--- src/rtl/ad9958_write_scheduler_if.sv ---
// Request/SPI bundle between the write scheduler and its environment.
// master = requesters plus shifter side; slave = the scheduler.
interface ad9958_write_scheduler_if;
    logic        req0_valid;
    logic        req0_ready;
    logic [1:0]  req0_chan;
    logic [4:0]  req0_addr;
    logic [1:0]  req0_len;
    logic [31:0] req0_data;
    logic        req0_update;
    logic        req1_valid;
    logic        req1_ready;
    logic [1:0]  req1_chan;
    logic [4:0]  req1_addr;
    logic [1:0]  req1_len;
    logic [31:0] req1_data;
    logic        req1_update;
    logic        spi_trigger;
    logic [63:0] spi_data;
    logic [4:0]  spi_packs;
    logic        spi_busy;
    logic        io_update;
    logic        busy;
    logic        done;
    logic        grant_id;

    modport master (
        output req0_valid, req0_chan, req0_addr, req0_len, req0_data, req0_update,
        output req1_valid, req1_chan, req1_addr, req1_len, req1_data, req1_update,
        output spi_busy,
        input  req0_ready, req1_ready, spi_trigger, spi_data, spi_packs,
        input  io_update, busy, done, grant_id
    );

    modport slave (
        input  req0_valid, req0_chan, req0_addr, req0_len, req0_data, req0_update,
        input  req1_valid, req1_chan, req1_addr, req1_len, req1_data, req1_update,
        input  spi_busy,
        output req0_ready, req1_ready, spi_trigger, spi_data, spi_packs,
        output io_update, busy, done, grant_id
    );
endinterface

--- src/rtl/ad9958_write_scheduler.sv ---
// AD9958 register-write scheduler: round-robin arbitration between two
// requesters, CSR insertion on channel change, nibble-packed frame build,
// shifter busy handshake and optional IO_UPDATE pulse.
module ad9958_write_scheduler #(
    parameter int         UPDATE_WIDTH  = 4,
    parameter logic [2:0] CSR_MODE_BITS = 3'b110
) (
    input logic                      clock,
    input logic                      reset,
    ad9958_write_scheduler_if.slave  bus
);
    localparam int            UW       = $clog2(UPDATE_WIDTH + 1);
    localparam logic [UW-1:0] UPD_LAST = UW'(UPDATE_WIDTH - 1);

    typedef enum logic [3:0] {
        IDLE, GRANT, CSR_TRIG, CSR_WHI, CSR_WLO,
        REG_TRIG, REG_WHI, REG_WLO, UPDATE, DONE
    } state_t;

    state_t        state, state_nxt;
    logic          last_gnt;
    logic          any_vld, win, chan_miss;
    logic [1:0]    win_chan;
    logic [1:0]    cache_chan;
    logic          cache_vld;
    logic [1:0]    cap_chan;
    logic [4:0]    cap_addr;
    logic [1:0]    cap_len;
    logic [31:0]   cap_data;
    logic          cap_upd;
    logic          gnt_id;
    logic [63:0]   frame;
    logic [4:0]    packs;
    logic [UW-1:0] upd_cnt;

    // Frame bytes go out high nibble first, so each byte lands nibble-swapped
    // in its byte lane of spi_data; byte 0 is the instruction.
    function automatic logic [63:0] reg_frame(input logic [4:0] addr,
                                              input logic [1:0] len,
                                              input logic [31:0] data);
        logic [63:0] f;
        logic [31:0] sh;
        int          nb;
        nb = (len == 2'd0) ? 4 : int'(len);
        f  = '0;
        f[7:0] = {addr[3:0], 3'b000, addr[4]};
        for (int j = 0; j < 4; j++) begin
            if (j < nb) begin
                sh = data >> (8 * (nb - 1 - j));
                f[8*j+8 +: 8] = {sh[3:0], sh[7:4]};
            end
        end
        return f;
    endfunction

    function automatic logic [4:0] reg_packs(input logic [1:0] len);
        return (len == 2'd0) ? 5'd10 : ({2'b00, len, 1'b0} + 5'd2);
    endfunction

    function automatic logic [63:0] csr_frame(input logic [1:0] chan);
        return {48'h0, 1'b0, CSR_MODE_BITS, chan, 2'b00, 8'h00};
    endfunction

    // Round-robin: with both pending, the one not granted last wins.
    assign any_vld   = bus.req0_valid | bus.req1_valid;
    assign win       = (bus.req0_valid && bus.req1_valid) ? ~last_gnt : bus.req1_valid;
    assign win_chan  = win ? bus.req1_chan : bus.req0_chan;
    assign chan_miss = !cache_vld || (cache_chan != win_chan);

    // State register.
    always_ff @(posedge clock or posedge reset) begin
        if (reset) state <= IDLE;
        else       state <= state_nxt;
    end

    // Next-state logic.
    always_comb begin
        state_nxt = state;
        case (state)
            IDLE:     if (any_vld) state_nxt = GRANT;
            GRANT:    if (!any_vld)      state_nxt = IDLE;
                      else if (chan_miss) state_nxt = CSR_TRIG;
                      else               state_nxt = REG_TRIG;
            CSR_TRIG: state_nxt = CSR_WHI;
            CSR_WHI:  if (bus.spi_busy)  state_nxt = CSR_WLO;
            CSR_WLO:  if (!bus.spi_busy) state_nxt = REG_TRIG;
            REG_TRIG: state_nxt = REG_WHI;
            REG_WHI:  if (bus.spi_busy)  state_nxt = REG_WLO;
            REG_WLO:  if (!bus.spi_busy) state_nxt = cap_upd ? UPDATE : DONE;
            UPDATE:   if (upd_cnt == UPD_LAST) state_nxt = DONE;
            DONE:     state_nxt = IDLE;
            default:  state_nxt = IDLE;
        endcase
    end

    // Strobes decode straight from state so reset kills them asynchronously.
    assign bus.req0_ready  = (state == GRANT) && any_vld && !win;
    assign bus.req1_ready  = (state == GRANT) && any_vld &&  win;
    assign bus.spi_trigger = (state == CSR_TRIG) || (state == REG_TRIG);
    assign bus.io_update   = (state == UPDATE);
    assign bus.busy        = (state != IDLE);
    assign bus.done        = (state == DONE);
    assign bus.spi_data    = frame;
    assign bus.spi_packs   = packs;
    assign bus.grant_id    = gnt_id;

    // Request capture, channel cache, frame registers and IO_UPDATE timer.
    always_ff @(posedge clock or posedge reset) begin
        if (reset) begin
            last_gnt   <= 1'b1;
            gnt_id     <= 1'b0;
            cache_vld  <= 1'b0;
            cache_chan <= '0;
            cap_chan   <= '0;
            cap_addr   <= '0;
            cap_len    <= '0;
            cap_data   <= '0;
            cap_upd    <= 1'b0;
            frame      <= '0;
            packs      <= '0;
            upd_cnt    <= '0;
        end else begin
            case (state)
                GRANT: if (any_vld) begin
                    last_gnt <= win;
                    gnt_id   <= win;
                    cap_chan <= win_chan;
                    cap_addr <= win ? bus.req1_addr   : bus.req0_addr;
                    cap_len  <= win ? bus.req1_len    : bus.req0_len;
                    cap_data <= win ? bus.req1_data   : bus.req0_data;
                    cap_upd  <= win ? bus.req1_update : bus.req0_update;
                    if (chan_miss) begin
                        frame <= csr_frame(win_chan);
                        packs <= 5'd4;
                    end else if (win) begin
                        frame <= reg_frame(bus.req1_addr, bus.req1_len, bus.req1_data);
                        packs <= reg_packs(bus.req1_len);
                    end else begin
                        frame <= reg_frame(bus.req0_addr, bus.req0_len, bus.req0_data);
                        packs <= reg_packs(bus.req0_len);
                    end
                end
                CSR_WLO: if (!bus.spi_busy) begin
                    cache_vld  <= 1'b1;
                    cache_chan <= cap_chan;
                    frame      <= reg_frame(cap_addr, cap_len, cap_data);
                    packs      <= reg_packs(cap_len);
                end
                REG_WLO: upd_cnt <= '0;
                UPDATE:  upd_cnt <= upd_cnt + 1'b1;
                default: ;
            endcase
        end
    end
endmodule

--- src/flat_wrapper.sv ---
// flat-port wrapper written by rule: the top's interface ports become plain ports
module ad9958_write_scheduler_flat 
#(
    parameter int         UPDATE_WIDTH  = 4,
    parameter logic [2:0] CSR_MODE_BITS = 3'b110
)
  (clock, reset, bus_req0_valid, bus_req0_chan, bus_req0_addr, bus_req0_len, bus_req0_data, bus_req0_update, bus_req1_valid, bus_req1_chan, bus_req1_addr, bus_req1_len, bus_req1_data, bus_req1_update, bus_spi_busy, bus_req0_ready, bus_req1_ready, bus_spi_trigger, bus_spi_data, bus_spi_packs, bus_io_update, bus_busy, bus_done, bus_grant_id);
  ad9958_write_scheduler_if bus_i ();
  input logic clock;
  input logic reset;
  input wire logic [$bits(bus_i.req0_valid)-1:0] bus_req0_valid;
  input wire logic [$bits(bus_i.req0_chan)-1:0] bus_req0_chan;
  input wire logic [$bits(bus_i.req0_addr)-1:0] bus_req0_addr;
  input wire logic [$bits(bus_i.req0_len)-1:0] bus_req0_len;
  input wire logic [$bits(bus_i.req0_data)-1:0] bus_req0_data;
  input wire logic [$bits(bus_i.req0_update)-1:0] bus_req0_update;
  input wire logic [$bits(bus_i.req1_valid)-1:0] bus_req1_valid;
  input wire logic [$bits(bus_i.req1_chan)-1:0] bus_req1_chan;
  input wire logic [$bits(bus_i.req1_addr)-1:0] bus_req1_addr;
  input wire logic [$bits(bus_i.req1_len)-1:0] bus_req1_len;
  input wire logic [$bits(bus_i.req1_data)-1:0] bus_req1_data;
  input wire logic [$bits(bus_i.req1_update)-1:0] bus_req1_update;
  input wire logic [$bits(bus_i.spi_busy)-1:0] bus_spi_busy;
  output wire logic [$bits(bus_i.req0_ready)-1:0] bus_req0_ready;
  output wire logic [$bits(bus_i.req1_ready)-1:0] bus_req1_ready;
  output wire logic [$bits(bus_i.spi_trigger)-1:0] bus_spi_trigger;
  output wire logic [$bits(bus_i.spi_data)-1:0] bus_spi_data;
  output wire logic [$bits(bus_i.spi_packs)-1:0] bus_spi_packs;
  output wire logic [$bits(bus_i.io_update)-1:0] bus_io_update;
  output wire logic [$bits(bus_i.busy)-1:0] bus_busy;
  output wire logic [$bits(bus_i.done)-1:0] bus_done;
  output wire logic [$bits(bus_i.grant_id)-1:0] bus_grant_id;
  assign bus_i.req0_valid = bus_req0_valid;
  assign bus_i.req0_chan = bus_req0_chan;
  assign bus_i.req0_addr = bus_req0_addr;
  assign bus_i.req0_len = bus_req0_len;
  assign bus_i.req0_data = bus_req0_data;
  assign bus_i.req0_update = bus_req0_update;
  assign bus_i.req1_valid = bus_req1_valid;
  assign bus_i.req1_chan = bus_req1_chan;
  assign bus_i.req1_addr = bus_req1_addr;
  assign bus_i.req1_len = bus_req1_len;
  assign bus_i.req1_data = bus_req1_data;
  assign bus_i.req1_update = bus_req1_update;
  assign bus_i.spi_busy = bus_spi_busy;
  assign bus_req0_ready = bus_i.req0_ready;
  assign bus_req1_ready = bus_i.req1_ready;
  assign bus_spi_trigger = bus_i.spi_trigger;
  assign bus_spi_data = bus_i.spi_data;
  assign bus_spi_packs = bus_i.spi_packs;
  assign bus_io_update = bus_i.io_update;
  assign bus_busy = bus_i.busy;
  assign bus_done = bus_i.done;
  assign bus_grant_id = bus_i.grant_id;
  ad9958_write_scheduler #(.UPDATE_WIDTH(UPDATE_WIDTH), .CSR_MODE_BITS(CSR_MODE_BITS)) u_core (.clock(clock), .reset(reset), .bus(bus_i));
endmodule
--- config.mk ---
export PLATFORM = asap7
export DESIGN_NAME = ad9958_write_scheduler_flat
export DESIGN_NICKNAME = d
export VERILOG_FILES = /design/src/rtl/ad9958_write_scheduler_if.sv /design/src/rtl/ad9958_write_scheduler.sv /design/src/flat_wrapper.sv
export SDC_FILE = /design/constraint.sdc
export NUM_CORES = 1
export LEC_CHECK = 0
export BUFFER_PORTS_ARGS = -buffer_cell BUFx2_ASAP7_75t_R
export CORE_MARGIN = 1
export CORE_UTILIZATION = 58
export CORNER = BC
export DETAILED_ROUTE_END_ITERATION = 8
export GPL_TIMING_DRIVEN = 0
export PLACE_DENSITY_LB_ADDON = 0.05
export SLEW_MARGIN = 25
export SYNTH_ARGS = -nofsm -noshare
export SYNTH_HDL_FRONTEND = slang
export SYNTH_SLANG_ARGS = --single-unit
--- constraint.sdc ---
# times in ps, capacitances in fF
create_clock -name clock -period 280 [get_ports clock]
set_input_delay 14 -clock clock [delete_from_list [all_inputs] [get_ports clock]]
set_output_delay 14 -clock clock [all_outputs]
set_load 0.5 [all_outputs]
Word-level counts from Yosys, hierarchy flattened

Index checks and enable logic that the tools add are counted.

Flip-flop bits (word level): 123
Bits in latches: 0
Memory bits (writable): 0
ROM bits: 0
Input port bits: 89
Output and inout bits: 76
Logic and storage cells: 138
Memories: 0

$add $sub $neg: 16
Multiply operators: 0
Div/mod/pow operators: 0
$lt $le $gt $ge: 12
Eq/ne operators: 18
Shift-type cells: 12
Muxes and demuxes: 45
Bitwise operators: 3
Reductions and logical operators: 19

Operator list:

| cell                                                                   | number |
|---|---|
| 32-bit by 32-bit >> shifter with 8-bit output                          | 12 |
| 3-bit by 32-bit < comparator with 1-bit output (first input constant)  | 6 |
| 64-bit 2-to-1 mux                                                      | 3 |
| 29-bit by 2-bit subtractor with 29-bit output (second input constant)  | 6 |
| 29-bit by 3-bit subtractor with 29-bit output (second input constant)  | 6 |
| 64-bit case mux with 2 select lines                                    | 1 |
| 1-bit by 32-bit < comparator with 1-bit output (first input constant)  | 3 |
| 2-bit by 32-bit < comparator with 1-bit output (first input constant)  | 3 |
| 8-bit 2-to-1 mux                                                       | 12 |
| 40-bit 2-to-1 mux                                                      | 1 |
| 5-bit 2-to-1 mux                                                       | 8 |
| 4-bit case mux with 9 select lines                                     | 1 |
| 32-bit 2-to-1 mux                                                      | 1 |
| 4-bit 2-to-1 mux                                                       | 7 |
| 4-bit by 3-bit equality test with 1-bit output (second input constant) | 4 |
| 3-bit by 2-bit adder with 4-bit output (second input constant)         | 3 |
| 3-bit 2-to-1 mux                                                       | 4 |
| 5-bit case mux with 2 select lines                                     | 1 |
| 4-bit by 2-bit equality test with 1-bit output (second input constant) | 2 |
| 4-bit equality test (second input constant)                            | 2 |
| 2-bit != test (second input constant)                                  | 4 |
| 2-bit zero test                                                        | 3 |
| 2-bit by 1-bit != test with 1-bit output (second input constant)       | 3 |
| 3-bit case mux with 2 select lines                                     | 1 |
| other kinds (17)                                                       | 28 |

Longest topological paths before layout

Gate-level depths: netlist (run 1).

Depth in word-level cells: 10
Gate-level depth with buffers: 9
Mapped depth without buffers: 6

Worst setup path after synthesis (run 1)

No wires, ideal clock.

Kind: reg-to-reg
Start: reg u_core.state[1]
End: reg u_core.frame[24], in the netlist u_core.bus.spi_data[24]
Setup time: 15.0 ps
Arrival: 194.7 ps
Required time: 265.0 ps
Path slack: 70.3 ps
Cell stages (with the launch flop): 9
Path buffers: 2
Period minus slack after synthesis: 209.7 ps
Cell sequence: DFFASRHQNx1 -> BUFx6f -> INVx2 -> OR3x2 -> BUFx6f -> OR4x1 -> OA211x2 -> AO22x1 -> AOI21x1

Longest elaborated chain between the ends: 3

Ends and longest elaborated chain:

| item                                                                                                                    | RTL line                      | source |
|---|---|---|
| start: declaration                                                                                                      | ad9958_write_scheduler.sv:20  | `state_t state, state_nxt;` |
| start signal: assignment                                                                                                | ad9958_write_scheduler.sv:73  | `else state <= state_nxt;` |
| 4-bit by 1-bit equality test with 1-bit output / 4-bit by 3-bit equality test with 1-bit output (equally long branches) | ad9958_write_scheduler.sv:123 | `case (state)` |
| 2-bit by 1-bit != test with 1-bit output (no line) (tied with other cells)                                              | --                            |  |
| 3-bit AND reduction (no line)                                                                                           | --                            |  |
| end signal: assignment                                                                                                  | ad9958_write_scheduler.sv:133 | `frame <= csr_frame(win_chan);` |
| end signal: assignment                                                                                                  | ad9958_write_scheduler.sv:136 | `frame <= reg_frame(bus.req1_addr, bus.req1_len, bus.req1_data);` |
| end signal: assignment                                                                                                  | ad9958_write_scheduler.sv:139 | `frame <= reg_frame(bus.req0_addr, bus.req0_len, bus.req0_data);` |
| end: declaration                                                                                                        | ad9958_write_scheduler.sv:32  | `logic [63:0] frame;` |

Parallel ways exist; a longest one is shown, timed or not.
A chain may end at the register's enable or synchronous reset.

Worst setup path in the final report (run 1)

Start: reg u_core.last_gnt
End: reg u_core.cap_data[25]

Longest elaborated chain between the ends: 3

Ends and longest elaborated chain:

| item                     | RTL line                      | source |
|---|---|---|
| start: declaration       | ad9958_write_scheduler.sv:21  | `logic last_gnt;` |
| start signal: assignment | ad9958_write_scheduler.sv:125 | `last_gnt <= win;` |
| 1-bit NOT                | ad9958_write_scheduler.sv:66  | `assign win = (bus.req0_valid && bus.req1_valid) ? ~last_gnt : bus.req1_valid;` |
| 1-bit 2-to-1 mux         | ad9958_write_scheduler.sv:66  |  |
| 32-bit 2-to-1 mux        | ad9958_write_scheduler.sv:130 | `cap_data <= win ? bus.req1_data : bus.req0_data;` |
| end signal: assignment   | ad9958_write_scheduler.sv:130 |  |
| end: declaration         | ad9958_write_scheduler.sv:29  | `logic [31:0] cap_data;` |

Every way passes these cells.

==> results of run 1 <==
==> worst min-delay path by stage <==
stage	start	to	slack [ps]
finish	bus_req0_data[13]	u_core.cap_data[13]	1
global placement	u_core.upd_cnt[2]	u_core.upd_cnt[2]	38
CTS	bus_req1_data[6]	u_core.cap_data[6]	0.2
detailed placement	reset	u_core.cap_addr[0]	32
floorplan	bus_req0_data[31]	u_core.cap_data[31]	32
global route	bus_req0_data[1]	u_core.cap_data[1]	0.1
==> power by group through the flow <==
stage / logic (mW) / registers, mW / clock network [mW]
2_1_floorplan: 1.79 / 1.05 / 0
3_3_place_gp: 2.14 / 1.10 / 0
3_5_place_dp: 2.16 / 1.10 / 0
4_1_cts: 2.19 / 1.08 / 0.280
5_1_grt: 2.29 / 1.10 / 0.292
6_report: 2.21 / 1.09 / 0.280
==> cell usage after synthesis (6+ instances only) <==
library cell,n
OR3x1,34
AOI21x1,32
BUFx3,14
AO22x1,10
OR4x1,34
AND2x2,63
OA211x2,85
BUFx2,91
OA22x2,6
AOI22x1,29
OA21x2,70
BUFx6f,6
NAND2x1,91
INVx1,102
NOR2x1,12
AND3x1,45
DFFASRHQNx1,94
AO21x1,81
OR2x2,15
AO221x1,7
OAI21x1,23
==> stage by stage <==
stage               util, %  hold slack [ps]
floorplan                 -            31.54
global route          72.09           0.1124
CTS                   72.09           0.1544
detailed placement    69.33            31.77
finish                72.09           0.9750
global placement      68.98            38.18
==> logic make-up after synthesis <==
family,share of synthesized area [%]
simple gates,23.50
compound gates,33.45
flops,30.84
xor+xnor,0.4164
other cells,0.07571
buf+inv,11.72
==> cell type report <==
type | count | area share [%]
Tie cell | 123 | 3.860
Buffer | 112 | 6.381
Multi-Input combinational cell | 651 | 47.56
Tap cell | 102 | 2.134
Clock inverter | 3 | 0.1674
Sequential cell | 94 | 25.57
Timing Repair Buffer | 186 | 10.08
Inverter | 104 | 3.306
Clock buffer | 13 | 0.9415
==> flip-flops by register name (all words and copies together), names as in the netlist, 3 cells and up <==
| signal | flops |
|---|---|
| u_core.cap_data | 32 |
| u_core.cap_addr | 5 |
| u_core.bus.spi_data | 37 |
| u_core.upd_cnt | 3 |
| u_core.bus.spi_packs | 3 |
| u_core.state | 4 |
==> repair_timing <==
item | CTS | global route
hold buffers | 52 | 1
setup endpoints to repair | 0 | 1
endpoints found under the hold margin | 70 | 1
==> placed cells by master (no fill, tap or decap), types with 6 or more instances in the layout <==
cell,Yosys,layout
AO21x1,81,81
OR3x1,34,34
OR2x2,15,15
TIEHIx1,1,94
BUFx2,91,277
INVx1,102,101
AO22x1,10,10
DFFASRHQNx1,94,94
TIELOx1,1,29
BUFx4,0,9
BUFx3,14,14
AO221x1,7,7
OA21x2,70,70
AND2x2,63,63
AOI21x1,32,32
OR4x1,34,34
OA22x2,6,6
OAI21x1,23,23
NAND2x1,91,91
AOI22x1,29,29
NOR2x1,12,12
AND3x1,45,45
BUFx6f,6,6
OA211x2,85,85
==> per-layer routing <==
layer	part of all wire, %	wire length, um	vias to the layer above	global-route usage, %
M1	-	-	3837	-
M2	30	997	5522	33.70
M3	49	1639	1070	31.86
M4	17	571	132	4.185
M5	3.9	131	0	4.311
M6	0	0	0	0
M7	0	0	-	0
==> tightest hold or removal path, cell delays in order <==
cell and delay, ps:
BUFx2 15, AO21x1 18, OA21x2 17
==> results.md, run 1 <==
* Int Pwr at 2.062 mW
* Total negative slack at 0 ps
* Critical path class: flip-flop to flip-flop
* Clock insertion delay at the later pin of the skew report at 50 ps
* Fin area at about 140 sq um
* Sequential Area at 35.63 sq um
* Setup slack on the worst flop-to-flop path at 26 ps
* Vias in the first global route at 9219
* Post-layout power at approximately 3.6 mW
* Critical path, cell by cell: BUFx4f, OAI21x1, BUFx2, BUFx2, BUFx2, OA211x2, BUFx2, AOI21x1
* Largest net degree at the start of global routing at 35
* Netlist cell types at 35
* Post-layout minimum cycle time at between 200 and 300 ps
* Area Overhead vs Synth at 20.62%
* Die Wd at between 15 and 20 um
* Syn Area/Cell at about 0.12 sq um
* Crit path from: u_core.last_gnt
* Async SR Flop Fraction at 100.0%
* Die area at 259.7 sq um
* Clk buf depth at 2
* PD cells at 25690 nW/um^2
* Final Max Slew Viols at 0
* RSZ-0062 raised after global routing: false
* Final ANT Viol Nets at 0
* Htree depth at 3
* TritonCTS Buffers at 9
* Initial Util at 59.77%
* Net switching power at 1.518 mW
* Sw Ratio at between 40% and 50%
* # DRC at 0
* Leak Pwr at about 77 nW
* Port bufs at 131
* Synth area leaders: DFFASRHQNx1 31%, OA211x2 8.6%, NAND2x1 6.9%
* Setup Fix Bufs, Post-CTS at 0
* Clk network pwr share at 7.8%
* Post_cts resized at 0
* Slew headroom at 75.05%
* DR WL/cell at 2.406 um
* Setup crit end: u_core.cap_data[25]
* Crit path top cell by count: BUFx2
* Hold WC Path Type: input port to flip-flop
* Routability Congestion at 0.6248
* VDD IR max at between 8 and 9 mV
* Die Height at 16.11 um
* Number of synthesized register bits at 94
* Initial DRC count at between 300 and 400
* Yosys warnings at 1
* Status: finished, final reports clean
* Prevailing post-synth register cell: DFFASRHQNx1
* Crit-path leading delay family: buffers and inverters
* Reg2Reg Depth at 8
* Fin cells at roughly 1400
* DRT Pass-1 Iters at 4
* Comb pwr share at 61.8%
* CORE AREA at 193.3 sq um
* Worst-path clk slew at 20 ps
* Setup violators final at 0
* Mapped Area at 115.5 sq um
* Vias at 10560
* CP bufs+invs at 5
* Startpoint Class: flip-flop
* CTS tree: done
* Critical path's largest stage delay at roughly 43 ps
* Setup WS post-layout at 25.56 ps
* Synth area leader: DFFASRHQNx1
* Synth top area share at 30.84%
* Worst Tran Pin Value at 79.84 ps
* Global-route wire length before repair at 4985 um
* Area of the multi-input gates at 66.28 sq um
* Reg-to-reg critical path startpoint: u_core.last_gnt
* Num rows at 51
* Ant. Diodes at 0
* Fmax at 3930 MHz
* Sequential share of the synthesized area at 30.84%
* FILL cells at 1159
* Crit. End Element: flip-flop
* Placed wire-length estimate at 2678 um
* Fraction of layout cells with a size suffix above 1 at 43.78%
* Arrival @ worst endpoint at 290 ps
* TritonCTS Sinks at 94
* Synth Instances at 964
* Grt total ovfl at 0
* CTS Root Buffer Type: BUFx4
* Critical-path maximum fanout at 10
* Max_cap viols at 0
* Via density at 7.609
* Reg power frac at 30.4%
* Layout Nets at 1370
* Final Cycle Share at 90.87%
* Post-placement cell count at 1320
* Clk_skew at between 3 and 4 ps
* Pre-CTS setup slack at 47.99 ps
* Final hold violation count at 0
* Critical R2R Capture: u_core.cap_data[25]
* Top Ports at 165
* Dpl cell area at around 130 sq um
* DRT Wirelength at ~3300 um
* Gr usage total at between 10% and 20%
* Critical Path Slowest Stage Cell: DFFASRHQNx1
* Required @ worst endpoint at 315 ps
* WHS Path Cells at 3
* Crit path depth at 8
Power figures use the tool's default switching activity.
==> run 2, diff against run 1 <==
- ABC_AREA: not set -> 1
- CORE_UTILIZATION: 58 -> 57
- TNS_END_PERCENT: not set -> 10
==> results.md, run 2 <==
* Int Pwr at 1.995 mW (-3.2%)
* Die Wd at 15.93 um (-1.2%)
* Worst Tran Pin Value at 65.67 ps (-14.17 ps)
* Mapped Area at 110.6 sq um (-4.3%)
* Global-route wire length before repair at 4748 um (-4.8%)
* Final Cycle Share at 95.21% (+4.3 points)
* Final Max Slew Viols at 0 (unchanged)
* Slew headroom at 79.48% (+4.4 points)
* Leak Pwr at 69.85 nW (-9.7%)
* FILL cells at 1131 (-2.4%)
* Comb pwr share at 63.0% (+1.2 points)
* Hold WC Path Type: input port to flip-flop
* Clock insertion delay at the later pin of the skew report at 50 ps (about the same)
* Clk buf depth at 2 (unchanged)
* PD cells at 26020 nW/um^2 (+1.3%)
* Clk_skew at 4.183 ps (+0.3502 ps)
* Worst-path clk slew at 26 ps (+6 ps)
* CORE AREA at 191.1 sq um (-1.2%)
* TritonCTS Buffers at 9 (unchanged)
* Grt total ovfl at 0 (unchanged)
* Fmax at 3751 MHz (-4.6%)
* Prevailing post-synth register cell: DFFASRHQNx1
* Port bufs at 132 (+0.76%)
* Placed wire-length estimate at 2561 um (-4.4%)
* Synth Instances at 897 (-7.0%)
* Commonest non-fill, non-tap cell in the layout: BUFx2
* Max_cap viols at 0 (unchanged)
* CTS tree: done
* Critical Path Slowest Stage Cell: DFFASRHQNx1
* Net switching power at 1.576 mW (+3.9%)
* VDD IR max at 7.395 mV (-9.6%)
* Critical-path maximum fanout at 10 (unchanged)
* Clk network pwr share at 8.8% (+1.0 points)
* Vias at 9909 (-6.2%)
* Reg power frac at 28.2% (-2.2 points)
* Crit. End Element: flip-flop
* Post-layout power at 3.572 mW (-0.23%)
* Die Height at 15.93 um (-1.2%)
* Setup slack on the worst flop-to-flop path at 13 ps (-12 ps)
* Area of the multi-input gates at 62.99 sq um (-5.0%)
* Sequential Area at 35.63 sq um (unchanged)
* Top Ports at 165 (unchanged)
* Synth top area share at 32.23% (+1.4 points)
* RSZ-0062 raised after global routing: false
* Die area at 253.7 sq um (-2.3%)
* Pre-CTS setup slack at 28.05 ps (-19.95 ps)
* Num rows at 51 (unchanged)
* Count leader, synth: INVx1
* Sw Ratio at 44.14% (+1.7 points)
* Startpoint Class: flip-flop
* Gr usage total at 15.37% (+0.15 points)
* Netlist cell types at 34 (-2.9%)
* Final ANT Viol Nets at 0 (unchanged)
* Arrival @ worst endpoint at 302 ps (+12 ps)
* Htree depth at 3 (unchanged)
* Status: finished, final reports clean
* Initial DRC count at 209 (-38%)
* Routability Congestion at 0.6349 (+1.6%)
* # DRC at 0 (unchanged)
* CTS Root Buffer Type: BUFx4
* Vias in the first global route at 8658 (-6.1%)
* Required @ worst endpoint at 315 ps (about the same)
* Sequential share of the synthesized area at 32.23% (+1.4 points)
* Synth area leaders: DFFASRHQNx1 32%, AO21x1 7.0%, AOI21x1 5.8%
* Critical path class: flip-flop to flip-flop
* CP bufs+invs at 4 (-1)
* Layout Nets at 1337 (-2.4%)
* Critical path's largest stage delay at 61 ps (+17 ps)
* Post-layout minimum cycle time at 266.6 ps (+12.15 ps)
* Largest net degree at the start of global routing at 46 (+31%)
* Fraction of layout cells with a size suffix above 1 at 37.83% (-5.9 points)
* Async SR Flop Fraction at 100.0% (unchanged)
* TritonCTS Sinks at 94 (unchanged)
* Final hold violation count at 0 (unchanged)
* Synth area leader: DFFASRHQNx1
* Most frequent cells in the layout: 294 x BUFx2, 113 x INVx1, 94 x DFFASRHQNx1, 94 x TIEHIx1, 88 x AO21x1
* Max reg flops at 37 (unchanged)
* Via density at 7.313 (-3.9%)
* Setup WS post-layout at 13.41 ps (-12.15 ps)
* Number of synthesized register bits at 94 (unchanged)
* Initial Util at 57.86% (-1.9 points)
* DRT Pass-1 Iters at 5 (+1)
* DRT Wirelength at 3180 um (-4.8%)
* WHS at 0.2848 ps (-0.6902 ps)
* Synth cell count leaders: 114 x INVx1, 94 x DFFASRHQNx1, 88 x AO21x1
* Setup violators final at 0 (unchanged)
* Yosys warnings at 1 (unchanged)
* Ant. Diodes at 0 (unchanged)
* Crit-path leading delay family: buffers and inverters
* DR WL/cell at 2.347 um (-2.4%)
* Area Overhead vs Synth at 24.14%
* Syn Area/Cell at 0.1233 sq um (+2.8%)
* Critical path, cell by cell: INVx1, OR4x1, AOI21x1, INVx1, BUFx2, AO21x1, AO21x1, BUFx2, OAI21x1
-- run 2: stage by stage --
stage | instance area, sq um | setup TNS (ps) | std cells | util [%]
3_3_place_gp | 128.5 | -60.76 | 1252 | 67.22
6_report | 137.3 | 0 | 1355 | 71.83
4_1_cts | 137.3 | 0 | 1355 | 71.83
2_1_floorplan | 115.9 | 0 | 1018 | -
5_1_grt | 137.3 | 0 | 1355 | 71.83
3_5_place_dp | 129.1 | 0 | 1254 | 67.57
-- run 2: final cells by class --
type	count	area share, %
inverter	119	3.866
timing repair buffer	219	11.99
tap	102	2.167
clock inverter	5	0.5204
sequential	94	25.96
tie	123	3.919
multi-input combinational	596	45.88
buffer	86	4.801
clock buffer	11	0.8922
-- run 2: repair_timing --
| action | in CTS | in global routing |
|---|---|---|
| hold endpoints to repair | 145 | 0 |
| hold buffers | 85 | 0 |
| gates resized for setup | 0 | 0 |
| setup buffers | 0 | 0 |
-- run 2: worst register-to-register path, delay by kind of cell, from the launching register on --
family                 cells  stage delay (ps)
and+or+nand+nor            1               36
buffers and inverters      4               82
DFF                        1               61
AOI/OAI and AO/OA          4               74
-- run 2: cell families (layout without fill, tap and decap cells) --
family	count (synthesis)	after routing	share of synthesized area [%]
AOI/OAI and AO/OA	346	346	36.27
xor gates and xnor gates	2	2	0.2901
buffers and inverters	205	440	10.73
DFF	94	94	32.23
other	2	123	0.07911
and+or+nand+nor	248	248	20.40
-- run 2: worst paths after layout --
path / start / end / cells past startpoint
hold reg to reg: u_core.bus.spi_packs[2] / u_core.bus.spi_packs[2] / 1
max in group asynchronous: reset / u_core.last_gnt / 5
hold / removal: bus_req1_data[21] / u_core.bus.spi_data[17] / 5
setup / recovery: u_core.state[2] / u_core.cap_data[12] / 9
setup reg to reg: u_core.state[2] / u_core.cap_data[12] / 9
min in group asynchronous: reset / u_core.cap_addr[0] / 5
-- run 2: power by group through the flow --
stage	clock network (mW)	logic, mW	registers (mW)
floorplan	0	1.71	1.01
global placement	0	2.10	1.02
detailed placement	0	2.11	1.02
CTS	0.313	2.23	1.01
global route	0.325	2.34	1.02
finish	0.313	2.25	1.01
-- run 2: per-layer routing --
metal / up-vias / GRT usage [%] / wire length, um
M7: - / 0 / 0
M6: 0 / 0 / 0
M5: 0 / 3.195 / 112
M4: 134 / 5.633 / 576
M3: 986 / 29.69 / 1454
M2: 5202 / 36.93 / 1037
M1: 3587 / - / -
==> run 3, diff against run 2 <==
- CORE_UTILIZATION: 57 -> 47
==> results.md, run 3 (same netlist as run 2, synthesis figures left out) <==
* Fin util at 59.70% (-12 points)
* Fin area at 137.9 sq um (+0.49%)
* Setup violators final at 0 (unchanged)
* Vias at 9904 (-0.050%)
* TritonCTS Sinks at 94 (unchanged)
* Most frequent cells in the layout: 300 x BUFx2, 113 x INVx1, 94 x DFFASRHQNx1, 94 x TIEHIx1, 88 x AO21x1
* Layout Nets at 1344 (+0.52%)
* CTS Root Buffer Type: BUFx4
* Port bufs at 132 (unchanged)
* Via density at 7.224 (-1.2%)
* Initial DRC count at 196 (-6.2%)
* Fraction of layout cells with a size suffix above 1 at 38.13% (+0.30 points)
* Max reg flops at 37 (unchanged)
* Int Pwr at 1.986 mW (-0.48%)
* Largest net degree at the start of global routing at 44 (-4.3%)
* Area Overhead vs Synth at 24.75%
* Fmax at 3702 MHz (-1.3%)
* TritonCTS Buffers at 9 (unchanged)
* Die Height at 17.34 um (+8.9%)
* CORE AREA at 231.1 sq um (+21%)
* Required @ worst endpoint at 316 ps (about the same)
* Final hold violation count at 0 (unchanged)
* Sw Ratio at 44.31% (+0.18 points)
* DR WL/cell at 2.483 um (+5.8%)
* Ant. Diodes at 0 (unchanged)
* Commonest non-fill, non-tap cell in the layout: BUFx2
* Top Ports at 165 (unchanged)
* Gr usage total at 13.54% (-1.8 points)
* Startpoint Class: flip-flop
* Reg power frac at 28.3% (about the same)
* VDD IR max at 8.099 mV (+9.5%)
* DRT Wirelength at 3404 um (+7.0%)
* CTS tree: done
* Global-route wire length before repair at 5027 um (+5.9%)
* Net switching power at 1.580 mW (+0.25%)
* Die area at 300.6 sq um (+18%)
* Clk_skew at 5.258 ps (+1.076 ps)
* Slew headroom at 78.72% (-0.76 points)
* Htree depth at 3 (unchanged)
* CP bufs+invs at 4 (unchanged)
* Grt total ovfl at 0 (unchanged)
* Comb pwr share at 63.2% (+0.2 points)
* Arrival @ worst endpoint at 306 ps (+4 ps)
* Crit-path leading delay family: buffers and inverters
* # DRC at 0 (unchanged)
* Vias in the first global route at 8865 (+2.4%)
* Critical path, cell by cell: INVx1, OR4x1, AOI21x1, INVx1, BUFx2, AO21x1, AO21x1, BUFx2, OAI21x1
* Critical path class: flip-flop to flip-flop
* Clock insertion delay at the later pin of the skew report at 52 ps (about the same)
* Critical path's largest stage delay at 61 ps (about the same)
* Status: finished, final reports clean
* Num rows at 56 (+9.8%)
* Clk buf depth at 2 (unchanged)
* Final Cycle Share at 96.48% (+1.3 points)
* Post-layout power at 3.566 mW (-0.15%)
* Routability Congestion at 0.6400 (+0.80%)
* Dpl cell area at 129.4 sq um (+0.23%)
* Hold WC Path Type: input port to flip-flop
* Clk network pwr share at 8.5% (-0.3 points)
* Worst-path clk slew at 23 ps (-3 ps)
* Initial Util at 47.85% (-10 points)
* Critical Path Slowest Stage Cell: DFFASRHQNx1
* Placed wire-length estimate at 2708 um (+5.7%)
* RSZ-0062 raised after global routing: false
* Max_cap viols at 0 (unchanged)
* Final ANT Viol Nets at 0 (unchanged)
* Worst Tran Pin Value at 68.11 ps (+2.439 ps)
* DRT Pass-1 Iters at 4 (-1)
* Critical-path maximum fanout at 10 (unchanged)
* Leak Pwr at 70.05 nW (+0.29%)
* Crit. End Element: flip-flop
* Die Wd at 17.34 um (+8.9%)
* Post-layout minimum cycle time at 270.1 ps (+3.546 ps)
* Final Max Slew Viols at 0 (unchanged)
* PD cells at 25850 nW/um^2 (-0.64%)
## run 3: changes by cell type in the layout (fill, tap and decap cells not counted), sizes merged
cell  previous run  this run
BUF            316       322
## run 3: metrics by stage
step           instances  setup slack [ps]  hold slack [ps]  TNS (ps)
2_1_floorplan       1018             19.98            15.99         0
3_3_place_gp        1262            -58.17            33.28    -58.17
3_5_place_dp        1264             27.75            24.29         0
4_1_cts             1370             13.67           0.1385         0
5_1_grt             1371             3.551           0.4568         0
6_report            1371             9.861            1.949         0
## run 3: per-layer routing
layer	vias up	routed length [um]	track usage (%)
M1	3600	-	-
M2	5384	1300	33.36
M3	795	1559	26.05
M4	121	434	4.035
M5	4	106	3.047
M6	0	3	0
M7	-	0	0
## run 3: final cells by class
| class | instances | area, sq um |
|---|---|---|
| plain buffers | 86 | 6.590 |
| clock buffers | 10 | 1.094 |
| clock inverters | 5 | 0.7144 |
| fillers | 1425 | 93.12 |
| inverters | 119 | 5.307 |
| multi-input cells | 596 | 62.99 |
| flip-flops and latches | 94 | 35.63 |
| well taps | 112 | 3.266 |
| tie cells | 123 | 5.380 |
| repair buffers | 226 | 16.97 |
## run 3: tightest hold or removal path, stage by stage
cell     delay [ps]
BUFx2            14
OR3x1            21
OAI21x1          10
NOR2x1            8
## run 3: power groups by stage
stage	sequential, mW	clock (mW)	combinational (mW)
global route	1.02	0.318	2.35
floorplan	1.01	0	1.71
CTS	1.01	0.304	2.24
finish	1.01	0.303	2.25
detailed placement	1.02	0	2.12
global placement	1.03	0	2.11
## run 3: timing repair
| item | 4_1_cts | 5_1_grt |
|---|---|---|
| setup buffers | 0 | 0 |
| hold buffers | 91 | 1 |
| gates resized for setup | 0 | 0 |
| endpoints found under the hold margin | 73 | 1 |
## run 3: worst paths after layout
path	end	from	depth (start not counted)	slack, ps
min reg2reg	u_core.bus.spi_packs[2]	u_core.bus.spi_packs[2]	1	40
max reg2reg	u_core.cap_data[12]	u_core.state[2]	9	10
min	u_core.state[3]	bus_req0_valid	4	2
max	u_core.cap_data[12]	u_core.state[2]	9	10
max in group asynchronous	u_core.cap_data[28]	reset	8	202
min in group asynchronous	u_core.last_gnt	reset	6	7
